`src/rtl/seq_restoring_divider.sv`:
```
// seq_restoring_divider: multi-cycle restoring divider built around one carry_lookahead_adder
//
// Ports:
//   i_clk          clock, all state changes on the rising edge
//   i_rst_n        asynchronous reset, active-low
//   i_start        request to divide, sampled only in IDLE
//   i_dividend     dividend, captured in the accepted start cycle
//   i_divisor      divisor, captured in the accepted start cycle
//   o_busy         high while in RUN
//   o_done         single-cycle pulse, results valid in that cycle
//   o_quotient     quotient, held until a new result is produced
//   o_remainder    remainder, held until a new result is produced
//   o_div_by_zero  set with o_done when the divisor was zero
//
// Build option: define DIV_SIGNED_EN for two's complement operands
// (magnitude division plus one SIGN cycle, latency bits+2).

module carry_lookahead_adder #(
    parameter int width = 9
) (
    input  logic [width-1:0] i_a,
    input  logic [width-1:0] i_b,
    input  logic             i_cin,
    output logic [width-1:0] o_sum,
    output logic             o_cout
);
    logic [width-1:0] w_g;
    logic [width-1:0] w_p;
    logic [width:0]   w_c;
    assign w_g = i_a & i_b;
    assign w_p = i_a ^ i_b;
    always_comb begin
        w_c    = '0;
        w_c[0] = i_cin;
        for (int k = 0; k < width; k++) begin
            w_c[k+1] = w_g[k] | (w_p[k] & w_c[k]);
        end
    end
    assign o_sum  = w_p ^ w_c[width-1:0];
    assign o_cout = w_c[width];
endmodule

module seq_restoring_divider #(
    parameter int bits = 8
) (
    input  logic            i_clk,
    input  logic            i_rst_n,
    input  logic            i_start,
    input  logic [bits-1:0] i_dividend,
    input  logic [bits-1:0] i_divisor,
    output logic            o_busy,
    output logic            o_done,
    output logic [bits-1:0] o_quotient,
    output logic [bits-1:0] o_remainder,
    output logic            o_div_by_zero
);
    localparam int CW = $clog2(bits);
    typedef enum logic [1:0] {S_IDLE, S_RUN, S_DONE, S_SIGN} state_t;
`ifdef DIV_SIGNED_EN
    localparam state_t S_AFTER_RUN = S_SIGN;
`else
    localparam state_t S_AFTER_RUN = S_DONE;
`endif
    state_t          r_state, w_state_nx;
    logic [bits-1:0] r_q, r_r, r_d, r_quo, r_rem;
    logic [CW-1:0]   r_cnt;
    logic            r_dbz;
    logic            w_accept, w_zero, w_last, w_cout, w_nb;
    logic [bits:0]   w_rs, w_t;
    logic [bits-1:0] w_q_nx, w_r_nx, w_dvd, w_dvs, w_zq;

    assign w_accept = (r_state == S_IDLE) && i_start;
    assign w_zero   = (i_divisor == '0);
    assign w_last   = (r_cnt == CW'(bits - 1));
    assign w_rs     = {r_r, r_q[bits-1]};

    // trial subtraction R_shifted - D; cout is the no-borrow flag
    carry_lookahead_adder #(.width(bits + 1)) u_cla (
        .i_a   (w_rs),
        .i_b   (~{1'b0, r_d}),
        .i_cin (1'b1),
        .o_sum (w_t),
        .o_cout(w_cout)
    );

    // with no borrow the difference is below D, so its top bit is always clear
    assign w_nb   = w_cout & ~w_t[bits];
    assign w_r_nx = w_nb ? w_t[bits-1:0] : w_rs[bits-1:0];
    assign w_q_nx = {r_q[bits-2:0], w_nb};

`ifdef DIV_SIGNED_EN
    logic r_neg_q, r_neg_r;
    assign w_dvd = i_dividend[bits-1] ? -i_dividend : i_dividend;
    assign w_dvs = i_divisor[bits-1] ? -i_divisor : i_divisor;
    assign w_zq  = i_dividend[bits-1] ? bits'(1) : '1;
`else
    assign w_dvd = i_dividend;
    assign w_dvs = i_divisor;
    assign w_zq  = '1;
`endif

    always_ff @(posedge i_clk or negedge i_rst_n) begin
        if (!i_rst_n) r_state <= S_IDLE;
        else          r_state <= w_state_nx;
    end

    always_comb begin
        w_state_nx = r_state;
        case (r_state)
            S_IDLE:  w_state_nx = w_accept ? (w_zero ? S_DONE : S_RUN) : S_IDLE;
            S_RUN:   w_state_nx = w_last ? S_AFTER_RUN : S_RUN;
            S_SIGN:  w_state_nx = S_DONE;
            default: w_state_nx = S_IDLE;
        endcase
    end

    always_comb begin
        o_busy = (r_state == S_RUN);
        o_done = (r_state == S_DONE);
    end

    always_ff @(posedge i_clk or negedge i_rst_n) begin
        if (!i_rst_n) begin
            r_q   <= '0;
            r_r   <= '0;
            r_d   <= '0;
            r_cnt <= '0;
            r_quo <= '0;
            r_rem <= '0;
            r_dbz <= 1'b0;
`ifdef DIV_SIGNED_EN
            r_neg_q <= 1'b0;
            r_neg_r <= 1'b0;
`endif
        end else begin
            if (w_accept) begin
                r_q   <= w_dvd;
                r_r   <= '0;
                r_d   <= w_dvs;
                r_cnt <= '0;
`ifdef DIV_SIGNED_EN
                r_neg_q <= i_dividend[bits-1] ^ i_divisor[bits-1];
                r_neg_r <= i_dividend[bits-1];
`endif
            end else if (r_state == S_RUN) begin
                r_q   <= w_q_nx;
                r_r   <= w_r_nx;
                r_cnt <= r_cnt + 1'b1;
            end
            // results are loaded on the edge entering DONE so they are valid with o_done
            if (w_accept && w_zero) begin
                r_quo <= w_zq;
                r_rem <= i_dividend;
                r_dbz <= 1'b1;
`ifdef DIV_SIGNED_EN
            end else if (r_state == S_SIGN) begin
                r_quo <= r_neg_q ? -r_q : r_q;
                r_rem <= r_neg_r ? -r_r : r_r;
                r_dbz <= 1'b0;
`else
            end else if (r_state == S_RUN && w_last) begin
                r_quo <= w_q_nx;
                r_rem <= w_r_nx;
                r_dbz <= 1'b0;
`endif
            end
        end
    end

    assign o_quotient    = r_quo;
    assign o_remainder   = r_rem;
    assign o_div_by_zero = r_dbz;
endmodule

```
`config.mk`:
```
export PLATFORM = ihp-sg13g2
export DESIGN_NAME = seq_restoring_divider
export DESIGN_NICKNAME = d
export VERILOG_FILES = /design/src/rtl/seq_restoring_divider.sv
export SDC_FILE = /design/constraint.sdc
export NUM_CORES = 1
export LEC_CHECK = 0
export BUFFER_PORTS_ARGS = -buffer_cell sg13g2_buf_1
export CAP_MARGIN = 20
export CORE_ASPECT_RATIO = 2
export CORE_MARGIN = 22
export CORE_UTILIZATION = 35
export CTS_CLUSTER_SIZE = 7
export DETAILED_ROUTE_END_ITERATION = 8
export PLACE_DENSITY_LB_ADDON = 0.15
export SYNTH_ARGS = -nofsm -noshare
export SYNTH_HDL_FRONTEND = slang
export SYNTH_SLANG_ARGS = --single-unit
```
`constraint.sdc`:
```
create_clock -name i_clk -period 1.94 [get_ports i_clk]
set_input_delay 0.388 -clock i_clk [delete_from_list [all_inputs] [get_ports i_clk]]
set_output_delay 0.388 -clock i_clk [all_outputs]
set_load 0.005 [all_outputs]
```
==> results of run 1 <==
[worst max-delay path, stage by stage, from the launching register on]
cell      delay, ns
dfrbpq_1       0.20
nand2b_2       0.16
a221oi_1       0.25
nor3_1         0.11
nor3_2         0.18
a21o_2         0.13
nand3_1        0.13
buf_1          0.19
or4_1          0.21
nand4_1        0.04
[registers in the layout (all words and copies together) (netlist names)]
register	flops
o_quotient	8
r_state	2
r_q	8
r_r	8
r_d	8
r_cnt	3
o_div_by_zero	1
o_remainder	8
[power groups by stage]
stage                     combinational (mW)  clock, mW  sequential, mW
after floorplan                         1.24          0            2.06
after CTS                               1.67      0.596            2.13
final                                   1.63      0.578            2.12
after detailed placement                1.66          0            2.14
after global routing                    1.86      0.630            2.17
after global placement                  1.64          0            2.14
[cells in the final DEF (no fill, tap or decap), types with 8 or more instances in the layout]
master    instances
nand3_1          25
nand2_1          36
nand4_1          10
or4_1             8
inv_1            21
o21ai_1          28
buf_8            10
dfrbpq_1         46
buf_1            69
a22oi_1          22
xnor2_1           8
nor2_1           16
[synthesized netlist by cell type]
library cell,number,area share
dfrbpq_1,46,0.48
nand2_1,36,0.056
o21ai_1,28,0.055
nand3_1,25,0.049
a22oi_1,22,0.051
inv_1,19,0.022
nor2_1,16,0.025
buf_1,14,0.022
nand4_1,10,0.023
or4_1,8,0.025
xnor2_1,8,0.025
a21oi_1,7,0.014
and3_1,7,0.019
nor2b_1,7,0.014
mux2_1,6,0.023
and2_1,5,0.0097
buf_2,5,0.0097
nand2b_1,5,0.0097
nor3_1,4,0.0078
a221oi_1,3,0.0094
or2_1,3,0.0058
xor2_1,3,0.0094
a21o_1,2,0.0055
nand3b_1,2,0.0055
nor4_1,2,0.0047
a21o_2,1,0.0031
buf_4,1,0.0031
nand2b_2,1,0.0031
nor3_2,1,0.0035
or3_1,1,0.0027
[layout make-up]
cell class | count | share of cell area
inverter | 19 | 0.0197
multi-input combinational | 213 | 0.407
sequential | 46 | 0.429
clock buffer | 9 | 0.0404
clock inverter | 2 | 0.00207
timing repair buffer | 71 | 0.102
[path summary, 6_finish.rpt]
check | from | depth (start not counted) | end
worst max register to register | r_q[7] | 9 | o_remainder[1]
worst min register to register | r_q[1] | 2 | r_q[1]
max in group asynchronous | i_rst_n | 3 | o_quotient[6]
min in group asynchronous | i_rst_n | 1 | r_r[5]
worst max-delay path | r_q[7] | 9 | o_remainder[1]
worst min-delay path | r_q[1] | 2 | r_q[1]
[metrics by stage]
step | worst slack, ns | power [mW] | hold WS [ns] | cells
2_1_floorplan | 0.482 | 3.30 | 0.273 | 298
3_3_place_gp | 0.282 | 3.77 | 0.284 | 349
3_5_place_dp | 0.243 | 3.80 | 0.289 | 349
4_1_cts | 0.230 | 4.39 | 0.298 | 360
5_1_grt | 0.103 | 4.65 | 0.317 | 360
6_report | 0.224 | 4.33 | 0.294 | 360
[kinds of logic after synthesis]
| logic type | Yosys count |
|---|---|
| multiplexers | 6 |
| AND/OR/NAND/NOR | 133 |
| flip-flops | 46 |
| buffers and inverters | 39 |
| AO/OA/AOI/OAI | 63 |
| XOR/XNOR | 11 |
[metal layers]
layer / share of wire / global-route usage / wire (um)
Metal3: 0.39 / 0.0731 / 3740
Metal2: 0.57 / 0.154 / 5560
Metal4: 0.039 / 0 / 381
Metal5: 0 / 0 / 0
==> flow_summary_export.csv, run 1 <==
group,metric,value,unit
synthesis,syn_nets,317,
finish,drive_gt1_frac,0.0389,
power,p_sw,1.38,mW
setup_path,cp.arrival,1.77,ns
synthesis,syn_area,4650,um^2
power,clkPwrFrac,0.133,
clock_network,cts_setup_buffers,0,
setup_path,endpoint_kind,"flip-flop",
floorplan,dieHeight,207,um
setup_path,cp-start-kind,"flip-flop",
timing,hold_viol,0,
run_status,run_status,"finished, final reports clean",
global_routing,grt_start_max_net_pins,9,
synthesis,yosys.area_share.simple,0.264,
floorplan,tap_cells,0,
power,p_leak,496,nW
clock_network,cts_buffers,9,
timing,worstMarginPinSlew,0.324,ns
timing,min_period,1.72,ns
synthesis,netlist_instances,298,
detailed_routing,final_antenna_net_count,0,
setup_path,path_max_fanout,8,
finish,post-route-cell-area,5250,um^2
flow_run,maxCapViolCount,0,
clock_network,cts_htree_levels,3,
floorplan,rows,42,
detailed_routing,drc,0,
power,comb_power_share,0.377,
setup_path,crit_type,"reg -> reg",
finish,fin_util,0.408,
detailed_routing,drt_first_pass_iters,4,
synthesis,ys_seq_area_frac,0.484,
clock_network,clockBufferDepth,2,
floorplan,die_w,126,um
worst_hold_path,holdCritPathClass,"reg -> reg",
finish,multi_input_area,2140,um^2
clock_network,clock_latency,0.17,ns
placement,dp_hpwl,7.97,mm
timing,setup-violations-final,0,
finish,layout.nets,379,
clock_network,cts_hold_buf,0,
detailed_routing,totalWireLength,9.68,mm
timing,rsz0062_at_grt,"false",
detailed_routing,vias_per_cell,6.26,
power,cellPowerDensity,826,nW/um^2
floorplan,core_area,12900,um^2
finish,nFillCells,824,
global_routing,antenna_found_initial,0,
timing,skew,0.00271,ns
placement,gp_congestion,0.516,
power,power_frac_seq,0.490,
synthesis,synth_comb_area_leader,"simple AND/OR/NAND/NOR gates",
detailed_routing,drtIter0Drc,126,
floorplan,die-area,26000,um^2
clock_network,path_clk_slew,0.03,ns
finish,n_antenna_cell,0,
finish,area_delta_synth_final,12.8,%
setup_path,worstPathRequired,1.99,ns
clock_network,cts_tree,"done",
power,p_int,2.95,mW
timing,fin_crit_sh,0.884,
floorplan,io_pins,38,
synthesis,synth_compound_area_frac,0.137,
power,vdd_drop_max,0.00529,V
timing,max_slew_margin,0.871,
synthesis,synth.distinct_cells,30,
global_routing,grt_pass1_vias,2276,
finish,seqCellArea,2250,um^2
synthesis,synth-xor-area-share,0.0343,
placement,io_buffers,37,
synthesis,yosysWarnings,1,
timing,maxClockFrequency,0.583,GHz
setup_path,rrSetupSlack,0.22,ns
detailed_routing,routedWlPerCell,26.9,um
timing,maxSlewViolCount,0,
global_routing,grtUsageTotal,0.0543,
synthesis,syn_area_per_cell,15.6,um^2
power,switching_share,0.319,
synthesis,synth_seq_cells,46,
placement,dpl_cell_area,5030,um^2
floorplan,floorplan.initialDensity,0.361,
clock_network,cts_sinks,46,
detailed_routing,vias,2254,
timing,setup_tns,0,ns
synthesis,synthMuxAreaShare,0.0234,
global_routing,grt-ovfl-total,0,
timing,drv_fanout,0,
clock_network,post_cts_resized,0,
global_routing,grt_pass1_wl,15.2,mm
clock_network,root_buffer,"buf_8",
Note: power is estimated with default switching activity, not from simulation.
==> inputs of run 2 (changes only) <==
- RECOVER_POWER: unset -> 100
==> flow_summary_export.csv, run 2 (same netlist as run 1, synthesis figures left out) <==
group,metric,value,unit
setup_path,cp.arrival,1.81,ns
detailed_routing,vias,2246,
global_routing,top_usage_layer,"Metal2",
clock_network,clockBufferDepth,2,
detailed_routing,drtIter0Drc,146,
global_routing,grt-ovfl-total,0,
timing,maxSlewViolCount,0,
flow_run,maxCapViolCount,0,
timing,max_slew_margin,0.873,
finish,nFillCells,825,
global_routing,metal2_usage,0.154,
finish,final_common_cell,"buf_1",
detailed_routing,drt_first_pass_iters,4,
clock_network,clock_latency,0.17,ns
setup_path,worstSetupStartpoint,"r_q[7]",
finish,area_delta_synth_final,12.3,%
setup_path,endpoint_kind,"flip-flop",
power,p_leak,497,nW
power,cellPowerDensity,829,nW/um^2
power,vdd_drop_max,0.00530,V
placement,dp_hpwl,7.97,mm
setup_path,worstReg2RegStart,"r_q[7]",
detailed_routing,routedWlPerCell,26.8,um
timing,worstMarginPinSlew,0.318,ns
setup_path,path_max_fanout,8,
global_routing,metal4_usage,0,
clock_network,root_buffer,"buf_8",
detailed_routing,vias_per_cell,6.24,
global_routing,grtUsageTotal,0.0543,
setup_path,crit_type,"reg -> reg",
clock_network,cts_sinks,46,
global_routing,antenna_found_initial,0,
detailed_routing,totalWireLength,9.66,mm
floorplan,tap_cells,0,
clock_network,cts_setup_buffers,0,
clock_network,cts_tree,"done",
placement,gp_congestion,0.516,
timing,setup-violations-final,0,
timing,hold_viol,0,
timing,maxClockFrequency,0.569,GHz
finish,seqCellArea,2250,um^2
detailed_routing,final_antenna_net_count,0,
timing,skew,0.00311,ns
global_routing,grt_pass1_wl,15.2,mm
finish,n_antenna_cell,0,
floorplan,dieHeight,207,um
timing,min_period,1.76,ns
global_routing,grt_start_max_net_pins,9,
clock_network,post_cts_resized,0,
clock_network,path_clk_slew,0.03,ns
finish,mostFrequentLayoutCells,"71 x buf_1, 46 x dfrbpq_1, 36 x nand2_1",
clock_network,cts_htree_levels,3,
placement,io_buffers,37,
global_routing,grt_pass1_vias,2276,
detailed_routing,drc,0,
floorplan,die-area,26000,um^2
floorplan,core_area,12900,um^2
finish,drive_gt1_frac,0.0306,
finish,layout.nets,379,
run_status,run_status,"finished, final reports clean",
floorplan,io_pins,38,
floorplan,rows,42,
floorplan,die_w,126,um
worst_hold_path,holdCritPathClass,"reg -> reg",
setup_path,worstPathRequired,1.99,ns
timing,fin_crit_sh,0.905,
clock_network,cts_hold_buf,0,
power,totalPowerFinal,4.33,mW
clock_network,cts_buffers,9,
timing,setup_tns,0,ns
timing,rsz0062_at_grt,"false",
setup_path,cp-start-kind,"flip-flop",
timing,drv_fanout,0,
floorplan,floorplan.initialDensity,0.361,
global_routing,metal3_usage,0.0731,
timing,hold_ws,0.294,ns
finish,multi_input_area,2130,um^2
worst_hold_path,hold_start,"r_q[1]",
==> run 2: worst paths after layout <==
check,to,slack (ns),depth (start not counted)
max in group asynchronous,o_quotient[6],0.83,3
worst max-delay path,o_remainder[1],0.18,9
min in group asynchronous,r_r[5],0.58,1
worst min register to register,r_q[1],0.29,2
worst max register to register,o_remainder[1],0.18,9
worst min-delay path,r_q[1],0.29,2
==> run 2: metal layers <==
metal	wire length, um	part of all wire	vias to the layer above
Metal3	3730	0.39	33
Metal4	264	0.027	0
Metal2	5670	0.59	1003
Metal1	-	-	1210
Metal5	0	0	-
==> run 2: worst max-delay path, cell delays in order, from the launching register on <==
cell      delay (ns)
dfrbpq_1        0.20
nand2b_1        0.18
a221oi_1        0.27
nor3_1          0.11
nor3_2          0.18
a21o_2          0.13
nand3_1         0.13
buf_1           0.19
or4_1           0.21
nand4_1         0.04
==> run 2: where the power goes <==
group	switching, mW	internal (mW)
Combinational	0.931	0.699
Sequential	0.219	1.90
Clock	0.236	0.344
Total	1.39	2.94
==> run 2: stage by stage <==
step / std cells / util / worst slack [ns] / cell area, um^2
CTS: 360 / 0.408 / 0.230 / 5250
finish: 360 / 0.406 / 0.183 / 5230
detailed placement: 349 / 0.390 / 0.243 / 5030
global route: 360 / 0.406 / 0.0533 / 5230
floorplan: 298 / - / 0.482 / 4650
global placement: 349 / 0.390 / 0.282 / 5030
==> run 2: cell type report <==
| type | instances | share of cell area |
|---|---|---|
| clock buffers | 9 | 0.0406 |
| clock inverters | 2 | 0.00208 |
| inverters | 19 | 0.0198 |
| multi-input cells | 213 | 0.408 |
| flip-flops and latches | 46 | 0.431 |
| repair buffers | 71 | 0.0986 |
